$ cat src/rtl/dmem_pkg.sv
// Shared definitions for the data-memory access sequencer: RV32I load/store
// funct3 codes, the sequencer state encoding and alignment/legality helpers.
package dmem_pkg;

    localparam logic [2:0] F3_B  = 3'b000;
    localparam logic [2:0] F3_H  = 3'b001;
    localparam logic [2:0] F3_W  = 3'b010;
    localparam logic [2:0] F3_BU = 3'b100;
    localparam logic [2:0] F3_HU = 3'b101;

    typedef enum logic [2:0] {
        S_IDLE  = 3'd0,
        S_LD_LO = 3'd1,
        S_LD_HI = 3'd2,
        S_ST    = 3'd3,
        S_RESP  = 3'd4
    } state_t;

    // Halfwords only need an even address; words need a 4-byte boundary.
    function automatic logic is_misaligned(input logic [2:0] funct3, input logic [1:0] addr_lo);
        case (funct3)
            F3_H, F3_HU: return addr_lo[0];
            F3_W:        return (addr_lo != 2'b00);
            default:     return 1'b0;
        endcase
    endfunction

    function automatic logic is_legal(input logic we, input logic [2:0] funct3);
        if (we) begin
            return (funct3 == F3_B) || (funct3 == F3_H) || (funct3 == F3_W);
        end
        return (funct3 == F3_B) || (funct3 == F3_H) || (funct3 == F3_W) ||
               (funct3 == F3_BU) || (funct3 == F3_HU);
    endfunction

    // Index of the final byte beat of a split store (sh: 2 beats, sw: 4 beats).
    function automatic logic [1:0] last_beat(input logic [2:0] funct3);
        case (funct3)
            F3_H:    return 2'd1;
            F3_W:    return 2'd3;
            default: return 2'd0;
        endcase
    endfunction

endpackage

$ cat src/rtl/dmem_load_merge.sv
// Combinational load merge: shifts the {hi,lo} word pair right by the byte
// offset, then truncates and sign/zero-extends according to funct3.
// The aligned path feeds hi=0 and offset 0, so only the extension applies.
module dmem_load_merge
    import dmem_pkg::*;
(
    input  logic [2:0]  i_funct3,
    input  logic [1:0]  i_off,
    input  logic [31:0] i_lo,
    input  logic [31:0] i_hi,
    output logic [31:0] o_data
);

    logic [63:0] w_pair;
    logic [63:0] w_shifted;

    assign w_pair    = {i_hi, i_lo};
    assign w_shifted = w_pair >> {i_off, 3'b000};

    // Select width and extension from the request funct3.
    always_comb begin
        o_data = 32'd0;
        case (i_funct3)
            F3_B:    o_data = {{24{w_shifted[7]}},  w_shifted[7:0]};
            F3_BU:   o_data = {24'd0,               w_shifted[7:0]};
            F3_H:    o_data = {{16{w_shifted[15]}}, w_shifted[15:0]};
            F3_HU:   o_data = {16'd0,               w_shifted[15:0]};
            F3_W:    o_data = w_shifted[31:0];
            default: o_data = 32'd0;
        endcase
    end

endmodule

$ cat src/rtl/dmem_access_seq.sv
// Access sequencer between the load/store stage and a byte-addressable data
// memory. Aligned accesses go through as one memory access; misaligned loads
// are split into two aligned word reads and merged, misaligned stores become
// a run of byte stores.
// Optional build macro DMEM_MISALIGN_TRAP_EN: misaligned requests are instead
// answered immediately with resp_err=1 and never touch memory.
module dmem_access_seq
    import dmem_pkg::*;
#(
    parameter int DATA_WIDTH = 32,
    parameter int ADDR_WIDTH = 32
) (
    input  logic                  clk,
    input  logic                  rst_n,
    input  logic                  req_valid,
    output logic                  req_ready,
    input  logic                  req_we,
    input  logic [2:0]            req_funct3,
    input  logic [ADDR_WIDTH-1:0] req_addr,
    input  logic [DATA_WIDTH-1:0] req_wdata,
    output logic                  resp_valid,
    output logic [DATA_WIDTH-1:0] resp_rdata,
    output logic                  resp_err,
    output logic                  busy,
    output logic                  mem_wr_en,
    output logic [2:0]            mem_funct3,
    output logic [ADDR_WIDTH-1:0] mem_addr,
    output logic [DATA_WIDTH-1:0] mem_wr_data,
    input  logic [DATA_WIDTH-1:0] mem_rd_data
);

    state_t                r_state;
    state_t                w_state_next;
    logic [2:0]            r_funct3;
    logic [ADDR_WIDTH-1:0] r_addr;
    logic [DATA_WIDTH-1:0] r_wdata;
    logic                  r_misal;
    logic [1:0]            r_cnt;
    logic [1:0]            r_last;
    logic [DATA_WIDTH-1:0] r_lo;
    logic [DATA_WIDTH-1:0] r_rdata;
    logic                  r_err;

    logic                  w_misal_in;
    logic                  w_legal_in;
    logic [ADDR_WIDTH-1:0] w_base;
    logic [7:0]            w_byte;
    logic [1:0]            w_mrg_off;
    logic [DATA_WIDTH-1:0] w_mrg_lo;
    logic [DATA_WIDTH-1:0] w_mrg_hi;
    logic [DATA_WIDTH-1:0] w_merged;

    assign w_misal_in = is_misaligned(req_funct3, req_addr[1:0]);
    assign w_legal_in = is_legal(req_we, req_funct3);
    assign w_base     = {r_addr[ADDR_WIDTH-1:2], 2'b00};
    assign w_byte     = r_wdata[{r_cnt, 3'b000} +: 8];

    assign req_ready  = (r_state == S_IDLE);
    assign busy       = (r_state != S_IDLE);
    assign resp_valid = (r_state == S_RESP);
    assign resp_rdata = r_rdata;
    assign resp_err   = r_err;

    // The second read of a split load merges the saved low word with the
    // current read; every other capture is a single word with no shift.
    assign w_mrg_lo  = (r_state == S_LD_HI) ? r_lo        : mem_rd_data;
    assign w_mrg_hi  = (r_state == S_LD_HI) ? mem_rd_data : '0;
    assign w_mrg_off = (r_state == S_LD_HI) ? r_addr[1:0] : 2'b00;

    dmem_load_merge u_merge (
        .i_funct3 (r_funct3),
        .i_off    (w_mrg_off),
        .i_lo     (w_mrg_lo),
        .i_hi     (w_mrg_hi),
        .o_data   (w_merged)
    );

    // Next-state selection.
    always_comb begin
        w_state_next = r_state;
        case (r_state)
            S_IDLE: begin
                if (req_valid) begin
                    if (!w_legal_in) begin
                        w_state_next = S_RESP;
`ifdef DMEM_MISALIGN_TRAP_EN
                    end else if (w_misal_in) begin
                        w_state_next = S_RESP;
`endif
                    end else if (req_we) begin
                        w_state_next = S_ST;
                    end else begin
                        w_state_next = S_LD_LO;
                    end
                end
            end
`ifdef DMEM_MISALIGN_TRAP_EN
            S_LD_LO: w_state_next = S_RESP;
            S_ST:    w_state_next = S_RESP;
`else
            S_LD_LO: w_state_next = r_misal ? S_LD_HI : S_RESP;
            S_LD_HI: w_state_next = S_RESP;
            S_ST:    w_state_next = (!r_misal || (r_cnt == r_last)) ? S_RESP : S_ST;
`endif
            S_RESP:  w_state_next = S_IDLE;
            default: w_state_next = S_IDLE;
        endcase
    end

    // Memory-side outputs; all come from registered request fields.
    // The write enable is gated by rst_n so an abort suppresses the beat
    // that is in flight at the reset edge.
    always_comb begin
        mem_wr_en   = 1'b0;
        mem_funct3  = F3_W;
        mem_addr    = '0;
        mem_wr_data = '0;
        case (r_state)
            S_LD_LO: begin
                if (r_misal) begin
                    mem_funct3 = F3_W;
                    mem_addr   = w_base;
                end else begin
                    mem_funct3 = r_funct3;
                    mem_addr   = r_addr;
                end
            end
`ifndef DMEM_MISALIGN_TRAP_EN
            S_LD_HI: begin
                mem_funct3 = F3_W;
                mem_addr   = w_base + ADDR_WIDTH'(4);
            end
`endif
            S_ST: begin
                mem_wr_en = rst_n;
                if (r_misal) begin
                    mem_funct3  = F3_B;
                    mem_addr    = r_addr + ADDR_WIDTH'(r_cnt);
                    mem_wr_data = {{(DATA_WIDTH-8){1'b0}}, w_byte};
                end else begin
                    mem_funct3  = r_funct3;
                    mem_addr    = r_addr;
                    mem_wr_data = r_wdata;
                end
            end
            default: ;
        endcase
    end

    // State register, request capture, beat counter and response registers.
    always_ff @(posedge clk) begin
        if (!rst_n) begin
            r_state  <= S_IDLE;
            r_funct3 <= 3'b000;
            r_addr   <= '0;
            r_wdata  <= '0;
            r_misal  <= 1'b0;
            r_cnt    <= 2'd0;
            r_last   <= 2'd0;
            r_lo     <= '0;
            r_rdata  <= '0;
            r_err    <= 1'b0;
        end else begin
            r_state <= w_state_next;
            case (r_state)
                S_IDLE: begin
                    if (req_valid) begin
                        r_funct3 <= req_funct3;
                        r_addr   <= req_addr;
                        r_wdata  <= req_wdata;
                        r_misal  <= w_misal_in;
                        r_last   <= last_beat(req_funct3);
                        r_cnt    <= 2'd0;
                        if (w_state_next == S_RESP) begin
                            r_rdata <= '0;
                            r_err   <= 1'b1;
                        end
                    end
                end
                S_LD_LO: begin
                    r_lo <= mem_rd_data;
                    if (w_state_next == S_RESP) begin
                        r_rdata <= w_merged;
                        r_err   <= 1'b0;
                    end
                end
                S_LD_HI: begin
                    r_rdata <= w_merged;
                    r_err   <= 1'b0;
                end
                S_ST: begin
                    r_cnt <= r_cnt + 2'd1;
                    if (w_state_next == S_RESP) begin
                        r_rdata <= '0;
                        r_err   <= 1'b0;
                    end
                end
                default: ;
            endcase
        end
    end

endmodule
$ cat config.mk
export PLATFORM = asap7
export DESIGN_NAME = dmem_access_seq
export DESIGN_NICKNAME = d
export VERILOG_FILES = /design/src/rtl/dmem_pkg.sv /design/src/rtl/dmem_load_merge.sv /design/src/rtl/dmem_access_seq.sv
export SDC_FILE = /design/constraint.sdc
export NUM_CORES = 1
export LEC_CHECK = 0
export ABC_AREA = 1
export BUFFER_PORTS_ARGS = -buffer_cell BUFx2_ASAP7_75t_R
export CORE_MARGIN = 1
export CORE_UTILIZATION = 46
export CORNER = BC
export CTS_BUF_LIST = BUFx4_ASAP7_75t_R BUFx8_ASAP7_75t_R
export DETAILED_ROUTE_END_ITERATION = 10
export GPL_ROUTABILITY_DRIVEN = 0
export PLACE_DENSITY = 0.71
export SLEW_MARGIN = 5
export SYNTH_ARGS = -nofsm -noshare
export SYNTH_HDL_FRONTEND = slang
export SYNTH_SLANG_ARGS = --single-unit
export TNS_END_PERCENT = 20
$ cat constraint.sdc
# times in ps, capacitances in fF
create_clock -name clk -period 660 [get_ports clk]
set_input_delay 33 -clock clk [delete_from_list [all_inputs] [get_ports clk]]
set_output_delay 33 -clock clk [all_outputs]
set_load 5 [all_outputs]
**Word-level counts from Yosys, hierarchy flattened**

Index checks and enable logic that the tools add are counted.
Widths: inputs -> output; s select.

- Flip-flop bits (word level): 140
- Output and inout port bits: 104
- Word-level logic and storage cells: 87

- Add/subtract/negate cells: 3
- Eq/ne operators: 18
- Shifts and indexed selects: 2
- Muxes and demuxes: 34
- Reduce and logical (&&, ||, !) cells: 20

Operators with widths:

| cell | number |
|---|---|
| $mux 32 | 8 |
| $pmux 32 s5 | 1 |
| $pmux 32 s4 | 1 |
| $pmux 32 s3 | 1 |
| $shr 64x5->32 | 1 |
| $add 32x2->32 | 1 |
| $add 32x3->32 const B | 1 |
| $shiftx 32x6->8 | 1 |
| $eq 3x3->1 const B | 6 |
| $mux 3 | 6 |
| $eq 3x2->1 const B | 4 |
| $pmux 3 s4 | 1 |
| $eq 3x1->1 const B | 3 |
| $logic_not 3->1 | 3 |
| $mux 2 | 4 |
| $pmux 2 s2 | 2 |
| $mux 1 | 7 |
| $pmux 3 s2 | 1 |
| $reduce_bool 3->1 | 2 |
| $logic_or 1x1->1 | 5 |
| $ne 2x1->1 const B | 2 |
| $ne 2x2->1 const B | 2 |
| $reduce_and 2->1 | 2 |
| $reduce_and 4->1 | 1 |
| other kinds (9) | 11 |

**Depth between registers and ports, before layout**

Gate-level depths: netlist of the first run.

- Depth after elaboration: 13
- Mapped depth: 13

**Hierarchy**

From an unflattened synthesis of the first run, not the netlist that was laid out.

- Cell total of the unflattened synthesis: 1339
- Area, all modules: 153.411 µm²

By module, submodules not included:

| module | times used | cells each | area an instance (µm²) |
|---|---|---|---|
| dmem_access_seq | 1 | 1094 | 127.969 |
| dmem_load_merge | 1 | 245 | 25.442 |

**Least setup slack after synthesis of the first run**

OpenSTA, ideal clock, no wires.

- Path kind: flip-flop to output port
- Start point: reg r_addr[0]
- End point: out mem_addr[4]
- Arrival: 267.7 ps
- Data required time: 627.0 ps
- Setup slack: 359.3 ps
- Stages on the path, launching flop included: 13
- Path buffers: 4
- Cells stage by stage: DFFHQNx1 BUFx3 INVx2 BUFx3 BUFx2 NAND2x1 FAx1 NAND2x1 AO21x1 BUFx2 AO21x1 OAI21x1 AOI22x1

- Longest elaborated chain between the ends: 3

Ends and longest elaborated chain:

| element | RTL line | text |
|---|---|---|
| start: declaration | dmem_access_seq.sv:35 | `logic [ADDR_WIDTH-1:0] r_addr;` |
| start signal: assignment | dmem_access_seq.sv:169 | `r_addr <= req_addr;` |
| $add 32x2->32 | dmem_access_seq.sv:138 | `mem_addr = r_addr + ADDR_WIDTH'(r_cnt);` |
| $mux 32 | dmem_access_seq.sv:136 | `if (r_misal) begin` |
| $pmux 32 s3 | dmem_access_seq.sv:118 | `case (r_state)` |
| end: declaration | dmem_access_seq.sv:27 | `output logic [ADDR_WIDTH-1:0] mem_addr,` |

No other way between the ends.

**Worst setup path in the final report of the first run**

- Start point: reg r_cnt[0]
- End point: out mem_addr[15]

- Longest elaborated chain between the ends: 3

Ends and longest elaborated chain:

| element | RTL line | text |
|---|---|---|
| start: declaration | dmem_access_seq.sv:38 | `logic [1:0] r_cnt;` |
| start signal: assignment | dmem_access_seq.sv:192 | `r_cnt <= r_cnt + 2'd1;` |
| $add 32x2->32 | dmem_access_seq.sv:138 |  |
| $mux 32 | dmem_access_seq.sv:136 |  |
| $pmux 32 s3 | dmem_access_seq.sv:118 |  |

No other way between the ends.

==> impl_metrics.xml, run 1 <==
<?xml version="1.0" encoding="UTF-8"?>
<metrics>
  <group name="sta">
    <metric name="final.setup.worst_slack" unit="ps">155</metric>
    <metric name="worst_slew_pin_slew" unit="ps">245</metric>
    <metric name="number_of_hold_violations_in_the_final_report" unit="">0</metric>
    <metric name="final-setup-viol-count" unit="">0</metric>
    <metric name="slew_viol_final" unit="">0</metric>
    <metric name="fin_crit_sh" unit="%">76.5</metric>
    <metric name="maxClockFrequency" unit="MHz">1980</metric>
    <metric name="rsz0062_at_grt" unit="">no</metric>
    <metric name="tns" unit="ps">0</metric>
    <metric name="hold_slack" unit="ps">2.74</metric>
    <metric name="max-slew-margin-rel" unit="%">23.3</metric>
    <metric name="fin_skew" unit="ps">3.79</metric>
    <metric name="period_needed" unit="ps">505</metric>
  </group>
  <group name="clocking">
    <metric name="clockRootBuffer" unit="">BUFx4_ASAP7_75t_R</metric>
    <metric name="cts-htree-levels" unit="">4</metric>
    <metric name="cts_hold_buf" unit="">92</metric>
    <metric name="cts_sinks" unit="">140</metric>
    <metric name="postCtsResizedCells" unit="">0</metric>
    <metric name="clk_pin_slew" unit="ps">14</metric>
    <metric name="insertion_delay_to_the_later_sink_of_the_worst_skew_pair" unit="ps">60</metric>
    <metric name="cts_buffer_depth" unit="">2</metric>
    <metric name="cts_tree" unit="">done</metric>
    <metric name="post-cts-setup-buffers" unit="">0</metric>
    <metric name="cts_inserted_buffers" unit="">17</metric>
  </group>
  <group name="setup_path">
    <metric name="worst_r2r_path_depth" unit="">8</metric>
    <metric name="critical_path.max_fanout" unit="">21</metric>
    <metric name="worstReg2RegStart" unit="">r_state[1]</metric>
    <metric name="cp.required" unit="ps">627</metric>
    <metric name="reg2reg_setup_slack" unit="ps">268</metric>
    <metric name="category_of_the_most_critical_setup_path" unit="">flip-flop to output pin</metric>
    <metric name="r2r-end" unit="">resp_rdata[18]</metric>
    <metric name="setup.worst_path.start_class" unit="">flip-flop</metric>
    <metric name="cp.arrival" unit="ps">472</metric>
    <metric name="cpPeakStageDelay" unit="ps">82</metric>
    <metric name="endpoint" unit="">mem_addr[15]</metric>
    <metric name="critical_path.cell_chain" unit="">INVx1 -&gt; NAND2x1 -&gt; FAx1 -&gt; NAND2x1 -&gt; AO21x1 -&gt; INVx1 -&gt; OA21x2 -&gt; OAI22x1 -&gt; BUFx2</metric>
    <metric name="worstSetupStartpoint" unit="">r_cnt[0]</metric>
    <metric name="slowest_stage" unit="">DFFHQNx1_ASAP7_75t_R</metric>
    <metric name="critical_path.endpoint_type" unit="">output pin</metric>
  </group>
  <group name="routing">
    <metric name="drt_wl_total" unit="um">3520</metric>
    <metric name="detailedRoute.firstIterationViolations" unit="">279</metric>
    <metric name="drt-pass1-iter-count" unit="">4</metric>
    <metric name="m4_length" unit="um">419</metric>
    <metric name="m2Wirelength" unit="um">1300</metric>
    <metric name="m3RoutedLength" unit="um">1710</metric>
    <metric name="route.antenna.remaining_nets" unit="">0</metric>
    <metric name="routed_via_density" unit="">7.45</metric>
    <metric name="post-route-drc-count" unit="">0</metric>
    <metric name="wl_per_instance" unit="um">2.28</metric>
    <metric name="route.vias.total" unit="">11499</metric>
  </group>
  <group name="yosys">
    <metric name="syn-num-nets" unit="">1267</metric>
    <metric name="ys_seq_elements" unit="">140</metric>
    <metric name="yosysSeqAreaShare" unit="%">29.5</metric>
    <metric name="post-synth-top-area-cell" unit="">DFFHQNx1_ASAP7_75t_R</metric>
    <metric name="async_flop_share" unit="%">0</metric>
    <metric name="yosysTopAreaCellShare" unit="%">29.5</metric>
    <metric name="yosysUniqueCellTypes" unit="">35</metric>
    <metric name="postSynthAreaPerCell" unit="um2">0.119</metric>
    <metric name="synth.top_cells.by_count" unit="">DFFHQNx1_ASAP7_75t_R (140), NAND2x1_ASAP7_75t_R (126), OA21x2_ASAP7_75t_R (113)</metric>
    <metric name="number_of_cells_produced_by_synthesis" unit="">1163</metric>
    <metric name="synth-main-ff-cell" unit="">DFFHQNx1_ASAP7_75t_R</metric>
    <metric name="post_synth_instance_area" unit="um2">138</metric>
    <metric name="synth.most_common_cell" unit="">DFFHQNx1_ASAP7_75t_R</metric>
    <metric name="ys.warnings.count" unit="">1</metric>
    <metric name="synth.top_cells.by_area" unit="">DFFHQNx1_ASAP7_75t_R (30%), OA21x2_ASAP7_75t_R (8.3%), NAND2x1_ASAP7_75t_R (8.0%), AO21x1_ASAP7_75t_R (7.0%), OAI21x1_ASAP7_75t_R (5.7%)</metric>
  </group>
  <group name="global_routing">
    <metric name="grt_util_all_layers" unit="%">11.5</metric>
    <metric name="grt.overflow.total" unit="">0</metric>
    <metric name="first_global_vias" unit="">10573</metric>
    <metric name="largest_net_degree_at_the_start_of_global_routing" unit="">69</metric>
    <metric name="first_pass_grt_wire_length" unit="um">5470</metric>
  </group>
  <group name="die">
    <metric name="rows" unit="">63</metric>
    <metric name="design.core.area" unit="um2">294</metric>
    <metric name="chipHeight" unit="um">19.3</metric>
    <metric name="start_util" unit="%">47.0</metric>
    <metric name="floorplan.die.width" unit="um">19.3</metric>
    <metric name="dieArea" unit="um2">374</metric>
    <metric name="io-pin-count" unit="">207</metric>
  </group>
  <group name="pwr">
    <metric name="design_power_total" unit="mW">0.952</metric>
    <metric name="pwr_density_cell" unit="nW/um2">5860</metric>
    <metric name="irDropWorstVdd" unit="mV">2.29</metric>
    <metric name="p_leak" unit="nW">101</metric>
  </group>
  <group name="finish">
    <metric name="antenna_cells_inserted" unit="">0</metric>
    <metric name="drive_gt1_share" unit="%">41.6</metric>
    <metric name="area_delta_synth_final" unit="%">17.5</metric>
    <metric name="nNetsFinal" unit="">1509</metric>
    <metric name="finalNonFillerCells" unit="">1544</metric>
    <metric name="fillCellCount" unit="">1619</metric>
  </group>
  <group name="place">
    <metric name="placed_instances" unit="">1415</metric>
    <metric name="post-place-ws" unit="ps">221</metric>
    <metric name="place.detailed.hpwl" unit="um">2490</metric>
    <metric name="port_buffers" unit="">206</metric>
  </group>
  <group name="outcome">
    <metric name="run_status" unit="">finished clean</metric>
  </group>
  <group name="flow_run">
    <metric name="cap_viol_max_count" unit="">0</metric>
  </group>
  <group name="worst_hold_path">
    <metric name="min-delay-path-class" unit="">primary input to flip-flop</metric>
  </group>
</metrics>
[critical path, delay by kind of cell (launching register included)]
family	cells	cell delay [ps]
AO/OA/AOI/OAI	3	91
buffers and inverters	3	151
flip-flops	1	82
adder cells (fa/ha/maj)	1	21
AND/OR/NAND/NOR	2	59
[report_power, final]
group,internal (mW),switching [mW],total [mW]
Clock,0.129,0.148,0.276
Combinational,0.124,0.157,0.281
Sequential,0.362,0.0318,0.394
Total,0.616,0.336,0.952
[sequential cells by signal, summed over array words and instances, names as in the netlist, 2 cells and up]
signal      cells
r_state         3
r_addr         32
r_wdata        32
resp_rdata     32
r_cnt           2
r_funct3        3
r_lo           32
r_last          2
[layout by cell type, fill, tap and decap left out]
cell / n
FAx1_ASAP7_75t_R: 1
AND2x2_ASAP7_75t_R: 47
OA22x2_ASAP7_75t_R: 1
XOR2x2_ASAP7_75t_R: 2
INVx5_ASAP7_75t_R: 2
NAND3x2_ASAP7_75t_R: 1
INVx2_ASAP7_75t_R: 5
AND4x1_ASAP7_75t_R: 5
AO32x1_ASAP7_75t_R: 3
CKINVDCx5p33_ASAP7_75t_R: 3
NOR3x1_ASAP7_75t_R: 2
AO22x1_ASAP7_75t_R: 2
INVx6_ASAP7_75t_R: 1
OR2x2_ASAP7_75t_R: 5
AOI21x1_ASAP7_75t_R: 66
OAI21x1_ASAP7_75t_R: 67
NAND2x2_ASAP7_75t_R: 4
OA211x2_ASAP7_75t_R: 65
NOR2x2_ASAP7_75t_R: 1
INVx1_ASAP7_75t_R: 101
DFFHQNx1_ASAP7_75t_R: 140
BUFx2_ASAP7_75t_R: 303
AOI22x1_ASAP7_75t_R: 4
BUFx3_ASAP7_75t_R: 9
NAND2x1_ASAP7_75t_R: 125
AO21x1_ASAP7_75t_R: 110
XNOR2x2_ASAP7_75t_R: 2
NOR2x1_ASAP7_75t_R: 87
OA21x2_ASAP7_75t_R: 113
OR4x1_ASAP7_75t_R: 14
INVx3_ASAP7_75t_R: 3
NAND3x1_ASAP7_75t_R: 45
INVx4_ASAP7_75t_R: 6
OAI22x1_ASAP7_75t_R: 6
AND3x1_ASAP7_75t_R: 48
BUFx8_ASAP7_75t_R: 16
BUFx4_ASAP7_75t_R: 1
AOI221x1_ASAP7_75t_R: 2
[cell families after synthesis]
kind of cell    after synthesis  share of synthesized area [%]
simple gates                384                           27.3
flops                       140                           29.5
buf+inv                     195                           8.68
xor+xnor                      4                          0.464
fa+ha+maj                     1                          0.148
compound gates              439                           33.9
[routing by layer]
layer / share of wire (%) / vias to the layer above / track usage, %
M4: 12 / 115 / 4.53
M5: 2.8 / 0 / 2.45
M3: 48 / 748 / 23.1
M1: - / 4447 / -
M2: 37 / 6189 / 25.9
M6: 0 / 0 / 0
M7: 0 / - / 0
[worst min path at each step]
stage	start	to	slack [ps]	cells after the start
after floorplan	r_lo[0]	r_lo[0]	37	1
after global placement	r_lo[7]	r_lo[7]	37	1
after detailed placement	r_lo[0]	r_lo[0]	38	1
after CTS	mem_rd_data[28]	r_lo[28]	0.6	3
after global routing	req_wdata[11]	r_wdata[11]	0.2	3
final	mem_rd_data[31]	r_lo[31]	3	3
[final cells by class]
cell class                      instances  area [um2]  area share, %
Clock inverter                         15        2.01           1.24
Timing Repair Buffer                  312        22.9           14.1
Multi-Input combinational cell        828        85.5           52.6
Clock buffer                           17        2.90           1.79
Sequential cell                       140        40.8           25.1
Tap cell                              126        3.67           2.26
Inverter                              106        4.72           2.91
[metrics by stage]
stage,util (%),instance area [um2]
after floorplan,-,138
after CTS,55.2,162
final,55.3,163
after global placement,51.2,151
after detailed placement,51.2,151
after global routing,55.3,163
(Power assumes the default switching activity.)
==> inputs of run 2 (changes only) <==
Settings changed: PLACE_DENSITY 0.71 to 0.74.
Clock period 660 ps to 458 ps, I/O delays scaled along.
==> run 2 against run 1 <==
Compared with the run above:
- sequential cell count unchanged
- highest routed layer unchanged
- clock power rose by 44%
- wire length grew 4.5%
- critical path depth decreased by 1
- core utilization is 2.3 points higher
==> impl_metrics.xml, run 2 (synthesis gave the netlist of run 1 again) <==
<?xml version="1.0" encoding="UTF-8"?>
<metrics>
  <group name="pwr">
    <metric name="comb_power_share" unit="%">30.6</metric>
    <metric name="pwr_density_cell" unit="nW/um2">8230</metric>
    <metric name="switching_share" unit="%">34.6</metric>
    <metric name="internal-power" unit="mW">0.911</metric>
    <metric name="net_load_switching_power" unit="mW">0.482</metric>
    <metric name="design_power_total" unit="mW">1.39</metric>
    <metric name="irDropWorstVdd" unit="mV">4.17</metric>
    <metric name="power.clock.fraction" unit="%">28.6</metric>
    <metric name="p_leak" unit="nW">106</metric>
    <metric name="share_seq_of_total_power" unit="%">40.8</metric>
  </group>
  <group name="die">
    <metric name="rows" unit="">63</metric>
    <metric name="dieArea" unit="um2">374</metric>
    <metric name="start_util" unit="%">47.0</metric>
    <metric name="chipHeight" unit="um">19.3</metric>
    <metric name="io-pin-count" unit="">207</metric>
    <metric name="design.core.area" unit="um2">294</metric>
    <metric name="floorplan.die.width" unit="um">19.3</metric>
  </group>
  <group name="setup_path">
    <metric name="worstReg2RegStart" unit="">r_state[1]</metric>
    <metric name="critical_path.max_fanout" unit="">17</metric>
    <metric name="critical_path.endpoint_type" unit="">output pin</metric>
    <metric name="category_of_the_most_critical_setup_path" unit="">flip-flop to output pin</metric>
    <metric name="cp.required" unit="ps">435</metric>
    <metric name="critical_path.cell_chain" unit="">NOR2x1 -&gt; INVx2 -&gt; AO21x1 -&gt; INVx2 -&gt; AND2x2 -&gt; AO21x1 -&gt; AND2x2 -&gt; BUFx2</metric>
    <metric name="cpPeakStageDelay" unit="ps">88</metric>
    <metric name="slowest_stage" unit="">DFFHQNx1_ASAP7_75t_R</metric>
    <metric name="worstSetupStartpoint" unit="">r_state[1]</metric>
    <metric name="cp.arrival" unit="ps">411</metric>
    <metric name="setup.worst_path.start_class" unit="">flip-flop</metric>
  </group>
  <group name="routing">
    <metric name="detailedRoute.firstIterationViolations" unit="">261</metric>
    <metric name="route.antenna.remaining_nets" unit="">0</metric>
    <metric name="post-route-drc-count" unit="">0</metric>
    <metric name="drt_wl_total" unit="um">3680</metric>
    <metric name="wl_per_instance" unit="um">2.24</metric>
    <metric name="route.vias.total" unit="">12069</metric>
    <metric name="drt-pass1-iter-count" unit="">6</metric>
    <metric name="routed_via_density" unit="">7.35</metric>
  </group>
  <group name="finish">
    <metric name="antenna_cells_inserted" unit="">0</metric>
    <metric name="area_delta_synth_final" unit="%">22.4</metric>
    <metric name="fillCellCount" unit="">1477</metric>
    <metric name="drive_gt1_share" unit="%">45.6</metric>
    <metric name="nNetsFinal" unit="">1608</metric>
    <metric name="layout_commonest_cell" unit="">BUFx2_ASAP7_75t_R</metric>
    <metric name="final_cell_mix" unit="">BUFx2_ASAP7_75t_R (396), DFFHQNx1_ASAP7_75t_R (140), NAND2x1_ASAP7_75t_R (125), OA21x2_ASAP7_75t_R (113), AO21x1_ASAP7_75t_R (110)</metric>
  </group>
  <group name="sta">
    <metric name="tns" unit="ps">0</metric>
    <metric name="rsz0062_at_grt" unit="">no</metric>
    <metric name="maxClockFrequency" unit="MHz">2310</metric>
    <metric name="slew_viol_final" unit="">0</metric>
    <metric name="final.setup.worst_slack" unit="ps">24.3</metric>
    <metric name="max-slew-margin-rel" unit="%">26.0</metric>
    <metric name="final-setup-viol-count" unit="">0</metric>
    <metric name="fin_crit_sh" unit="%">94.7</metric>
    <metric name="period_needed" unit="ps">434</metric>
    <metric name="worst_slew_pin_slew" unit="ps">237</metric>
    <metric name="number_of_hold_violations_in_the_final_report" unit="">0</metric>
    <metric name="fin_skew" unit="ps">4.20</metric>
  </group>
  <group name="place">
    <metric name="post-place-ws" unit="ps">70.0</metric>
    <metric name="place.detailed.hpwl" unit="um">2520</metric>
    <metric name="port_buffers" unit="">206</metric>
  </group>
  <group name="clocking">
    <metric name="insertion_delay_to_the_later_sink_of_the_worst_skew_pair" unit="ps">59</metric>
    <metric name="cts_buffer_depth" unit="">2</metric>
    <metric name="clk_pin_slew" unit="ps">15</metric>
    <metric name="cts_tree" unit="">done</metric>
    <metric name="cts-htree-levels" unit="">4</metric>
    <metric name="cts_inserted_buffers" unit="">17</metric>
    <metric name="clockRootBuffer" unit="">BUFx4_ASAP7_75t_R</metric>
    <metric name="cts_sinks" unit="">140</metric>
  </group>
  <group name="worst_hold_path">
    <metric name="min-delay-path-class" unit="">primary input to flip-flop</metric>
    <metric name="hold_path_startpoint" unit="">req_addr[1]</metric>
  </group>
  <group name="global_routing">
    <metric name="first_global_vias" unit="">11155</metric>
    <metric name="grt.overflow.total" unit="">0</metric>
    <metric name="grt_util_all_layers" unit="%">11.9</metric>
    <metric name="largest_net_degree_at_the_start_of_global_routing" unit="">111</metric>
    <metric name="first_pass_grt_wire_length" unit="um">5670</metric>
  </group>
  <group name="outcome">
    <metric name="run_status" unit="">finished clean</metric>
  </group>
  <group name="flow_run">
    <metric name="cap_viol_max_count" unit="">0</metric>
  </group>
</metrics>
-- run 2: cell count changes in the layout (fill, tap and decap cells not counted) --
cell | before | now
BUFx2_ASAP7_75t_R | 303 | 396
BUFx3_ASAP7_75t_R | 9 | 14
BUFx4_ASAP7_75t_R | 1 | 2
BUFx6f_ASAP7_75t_R | 0 | 1
BUFx8_ASAP7_75t_R | 16 | 17
CKINVDCx5p33_ASAP7_75t_R | 3 | 0
INVx1_ASAP7_75t_R | 101 | 99
INVx2_ASAP7_75t_R | 5 | 8
INVx3_ASAP7_75t_R | 3 | 4
INVx4_ASAP7_75t_R | 6 | 3
INVx5_ASAP7_75t_R | 2 | 3
INVx6_ASAP7_75t_R | 1 | 2
-- run 2: power by group through the flow --
stage / Sequential (mW) / Combinational (mW) / Clock (mW)
final: 0.568 / 0.427 / 0.398
after global routing: 0.570 / 0.441 / 0.413
after CTS: 0.568 / 0.420 / 0.399
after detailed placement: 0.582 / 0.383 / 0
after global placement: 0.583 / 0.381 / 0
after floorplan: 0.571 / 0.334 / 0
-- run 2: what timing repair did --
item / 4_1_cts / 5_1_grt
hold buffers: 188 / 2
endpoints found under the hold margin: 100 / 2
setup endpoints to repair: 0 / 13
gates resized for setup: 0 / 2
setup buffers: 0 / 0
-- run 2: worst max-delay path, delay by kind of cell, from the launching register on --
| family | cells | cell delay (ps) |
|---|---|---|
| buffers and inverters | 3 | 93 |
| AO/OA/AOI/OAI | 2 | 66 |
| flip-flops | 1 | 88 |
| AND/OR/NAND/NOR | 3 | 95 |
-- run 2: routing by layer --
layer / wire length, um / global-route usage (%) / vias up
M7: 0 / 0 / -
M6: 0 / 0 / 0
M1: - / - / 4645
M3: 1790 / 24.2 / 846
M2: 1330 / 26.6 / 6464
M4: 455 / 4.46 / 114
M5: 107 / 2.62 / 0
-- run 2: per-stage QoR --
step / cell area, um2 / utilization (%) / std cells / hold WS, ps
after global placement: 151 / 51.4 / 1421 / 37.3
after CTS: 169 / 57.5 / 1641 / 0.795
after detailed placement: 151 / 51.4 / 1421 / 37.9
after floorplan: 138 / - / 1163 / 28.5
after global routing: 169 / 57.6 / 1643 / 0.356
final: 169 / 57.6 / 1643 / 2.89
-- run 2: cell type report --
| cell class | count | area, um2 | share of cell area, % |
|---|---|---|---|
| clock buffer | 19 | 3.18 | 1.88 |
| clock inverter | 13 | 1.14 | 0.672 |
| tap | 126 | 3.67 | 2.17 |
| sequential | 140 | 40.8 | 24.1 |
| timing repair buffer | 411 | 30.2 | 17.9 |
| multi-input combinational | 828 | 85.5 | 50.5 |
| inverter | 106 | 4.75 | 2.81 |
-- run 2: worst paths after layout --
kind	end	slack, ps	cells after the start
min reg2reg	r_lo[0]	38	1
max reg2reg	r_lo[11]	102	5
min	r_addr[1]	3	4
max	mem_addr[13]	24	8
==> inputs of run 3 (changes only) <==
Settings changed: CTS_BUF_LIST BUFx4_ASAP7_75t_R BUFx8_ASAP7_75t_R to not set.
==> run 3 against run 2 <==
Compared with the run above:
- clock-buffer cell count grew 5
- global-route usage grew 0.15 points
- critical path depth is the same
- largest cell class unchanged
- critical endpoint is now mem_addr[16]
- clock skew shrank 0.70 ps
==> impl_metrics.xml, run 3 (synthesis gave the netlist of run 1 again) <==
<?xml version="1.0" encoding="UTF-8"?>
<metrics>
  <group name="routing">
    <metric name="detailedRoute.firstIterationViolations" unit="">291</metric>
    <metric name="post-route-drc-count" unit="">0</metric>
    <metric name="route.vias.total" unit="">12166</metric>
    <metric name="drt-pass1-iter-count" unit="">4</metric>
    <metric name="routed_via_density" unit="">7.33</metric>
    <metric name="wl_per_instance" unit="um">2.23</metric>
    <metric name="drt_wl_total" unit="um">3700</metric>
    <metric name="route.antenna.remaining_nets" unit="">0</metric>
  </group>
  <group name="global_routing">
    <metric name="grt.overflow.total" unit="">0</metric>
    <metric name="largest_net_degree_at_the_start_of_global_routing" unit="">111</metric>
    <metric name="grt_util_all_layers" unit="%">12.1</metric>
    <metric name="first_pass_grt_wire_length" unit="um">5730</metric>
    <metric name="first_global_vias" unit="">11357</metric>
  </group>
  <group name="finish">
    <metric name="layout_commonest_cell" unit="">BUFx2_ASAP7_75t_R</metric>
    <metric name="drive_gt1_share" unit="%">46.1</metric>
    <metric name="nNetsFinal" unit="">1624</metric>
    <metric name="area_delta_synth_final" unit="%">24.6</metric>
    <metric name="finalNonFillerCells" unit="">1659</metric>
    <metric name="final_cell_mix" unit="">BUFx2_ASAP7_75t_R (413), DFFHQNx1_ASAP7_75t_R (140), NAND2x1_ASAP7_75t_R (125), OA21x2_ASAP7_75t_R (113), AO21x1_ASAP7_75t_R (110)</metric>
    <metric name="antenna_cells_inserted" unit="">0</metric>
  </group>
  <group name="pwr">
    <metric name="p_leak" unit="nW">109</metric>
    <metric name="power.clock.fraction" unit="%">35.6</metric>
    <metric name="switching_share" unit="%">31.7</metric>
    <metric name="share_seq_of_total_power" unit="%">36.6</metric>
    <metric name="net_load_switching_power" unit="mW">0.492</metric>
    <metric name="internal-power" unit="mW">1.06</metric>
    <metric name="pwr_density_cell" unit="nW/um2">9020</metric>
    <metric name="comb_power_share" unit="%">27.8</metric>
    <metric name="irDropWorstVdd" unit="mV">5.10</metric>
  </group>
  <group name="worst_hold_path">
    <metric name="min-delay-path-class" unit="">primary input to flip-flop</metric>
  </group>
  <group name="setup_path">
    <metric name="cp.required" unit="ps">435</metric>
    <metric name="setup.worst_path.start_class" unit="">flip-flop</metric>
    <metric name="slowest_stage" unit="">DFFHQNx1_ASAP7_75t_R</metric>
    <metric name="category_of_the_most_critical_setup_path" unit="">flip-flop to output pin</metric>
    <metric name="critical_path.cell_chain" unit="">NOR2x1 -&gt; INVx2 -&gt; AO21x1 -&gt; INVx2 -&gt; AND2x2 -&gt; AO21x1 -&gt; OA21x2 -&gt; BUFx2</metric>
    <metric name="cp.arrival" unit="ps">414</metric>
    <metric name="critical_path.max_fanout" unit="">17</metric>
    <metric name="cpPeakStageDelay" unit="ps">88</metric>
    <metric name="cp.buffers_inverters" unit="">3</metric>
    <metric name="critical_path.endpoint_type" unit="">output pin</metric>
    <metric name="cp_top_delay_family" unit="">buffers and inverters</metric>
  </group>
  <group name="clocking">
    <metric name="insertion_delay_to_the_later_sink_of_the_worst_skew_pair" unit="ps">64</metric>
    <metric name="cts_tree" unit="">done</metric>
    <metric name="post-cts-setup-buffers" unit="">0</metric>
    <metric name="cts_sinks" unit="">140</metric>
    <metric name="cts_buffer_depth" unit="">2</metric>
    <metric name="cts-htree-levels" unit="">4</metric>
    <metric name="clk_pin_slew" unit="ps">15</metric>
    <metric name="cts_inserted_buffers" unit="">17</metric>
    <metric name="clockRootBuffer" unit="">BUFx4_ASAP7_75t_R</metric>
  </group>
  <group name="die">
    <metric name="chipHeight" unit="um">19.3</metric>
    <metric name="dieArea" unit="um2">374</metric>
    <metric name="start_util" unit="%">47.0</metric>
    <metric name="rows" unit="">63</metric>
    <metric name="floorplan.die.width" unit="um">19.3</metric>
    <metric name="io-pin-count" unit="">207</metric>
    <metric name="design.core.area" unit="um2">294</metric>
  </group>
  <group name="sta">
    <metric name="tns" unit="ps">0</metric>
    <metric name="fin_crit_sh" unit="%">95.4</metric>
    <metric name="worst_slew_pin_slew" unit="ps">230</metric>
    <metric name="fin_skew" unit="ps">3.49</metric>
    <metric name="slew_viol_final" unit="">0</metric>
    <metric name="hold_slack" unit="ps">1.59</metric>
    <metric name="final-setup-viol-count" unit="">0</metric>
    <metric name="maxClockFrequency" unit="MHz">2290</metric>
    <metric name="number_of_hold_violations_in_the_final_report" unit="">0</metric>
    <metric name="period_needed" unit="ps">437</metric>
    <metric name="max-slew-margin-rel" unit="%">28.1</metric>
    <metric name="rsz0062_at_grt" unit="">no</metric>
  </group>
  <group name="outcome">
    <metric name="run_status" unit="">finished clean</metric>
  </group>
  <group name="place">
    <metric name="placed_instances" unit="">1421</metric>
    <metric name="port_buffers" unit="">206</metric>
    <metric name="place.detailed.hpwl" unit="um">2520</metric>
  </group>
  <group name="flow_run">
    <metric name="cap_viol_max_count" unit="">0</metric>
  </group>
</metrics>
[run 3: changes by cell type in the layout (fill, tap and decap cells not counted), sizes merged]
cell | before | now
BUF | 430 | 451
INV | 119 | 114
[run 3: tightest hold or removal path: stages]
cell,delay (ps)
BUFx2_ASAP7_75t_R,10
BUFx2_ASAP7_75t_R,12
BUFx2_ASAP7_75t_R,12
OA211x2_ASAP7_75t_R,21
[run 3: worst paths after layout]
path / slack, ps / endpoint / from / cells past startpoint
hold / removal: 2 / r_wdata[22] / req_wdata[22] / 4
setup reg to reg: 101 / r_lo[30] / r_state[0] / 6
hold reg to reg: 38 / r_lo[0] / r_lo[0] / 1
setup / recovery: 21 / mem_addr[16] / r_state[1] / 8
[run 3: power by group through the flow]
stage | registers [mW] | clock network, mW | logic, mW
floorplan | 0.571 | 0 | 0.334
global placement | 0.583 | 0 | 0.381
detailed placement | 0.582 | 0 | 0.383
CTS | 0.569 | 0.555 | 0.425
global route | 0.571 | 0.569 | 0.447
finish | 0.569 | 0.554 | 0.432
[run 3: cell type report]
type	count	area, um2
Fill cell	1473	122
Multi-Input combinational cell	828	85.5
Sequential cell	140	40.8
Timing Repair Buffer	427	31.4
Clock buffer	24	5.34
Inverter	106	4.75
Tap cell	126	3.67
Clock inverter	8	0.758
[run 3: through the flow]
step / cell area [um2] / util (%) / power (mW) / worst slack [ps]
4_1_cts: 172 / 58.6 / 1.55 / 8.71
5_1_grt: 172 / 58.6 / 1.59 / 8.46
6_report: 172 / 58.6 / 1.55 / 21.1
3_3_place_gp: 151 / 51.4 / 0.964 / 72.3
3_5_place_dp: 151 / 51.4 / 0.966 / 70.0
2_1_floorplan: 138 / - / 0.905 / 167
[run 3: timing repair]
action                                  CTS  global route
hold buffers                            204             2
endpoints found under the setup margin    2             5
gates resized for setup                   1             1
hold endpoints to repair                103             2
[run 3: per-layer routing]
metal | part of all wire (%) | GRT usage [%] | wire (um) | up-vias
M2 | 35 | 26.7 | 1310 | 6454
M1 | - | - | - | 4677
M6 | 0 | 0 | 0 | 0
M4 | 13 | 4.53 | 469 | 129
M7 | 0 | 0 | 0 | -
M5 | 3.2 | 2.74 | 117 | 0
M3 | 49 | 24.7 | 1800 | 906
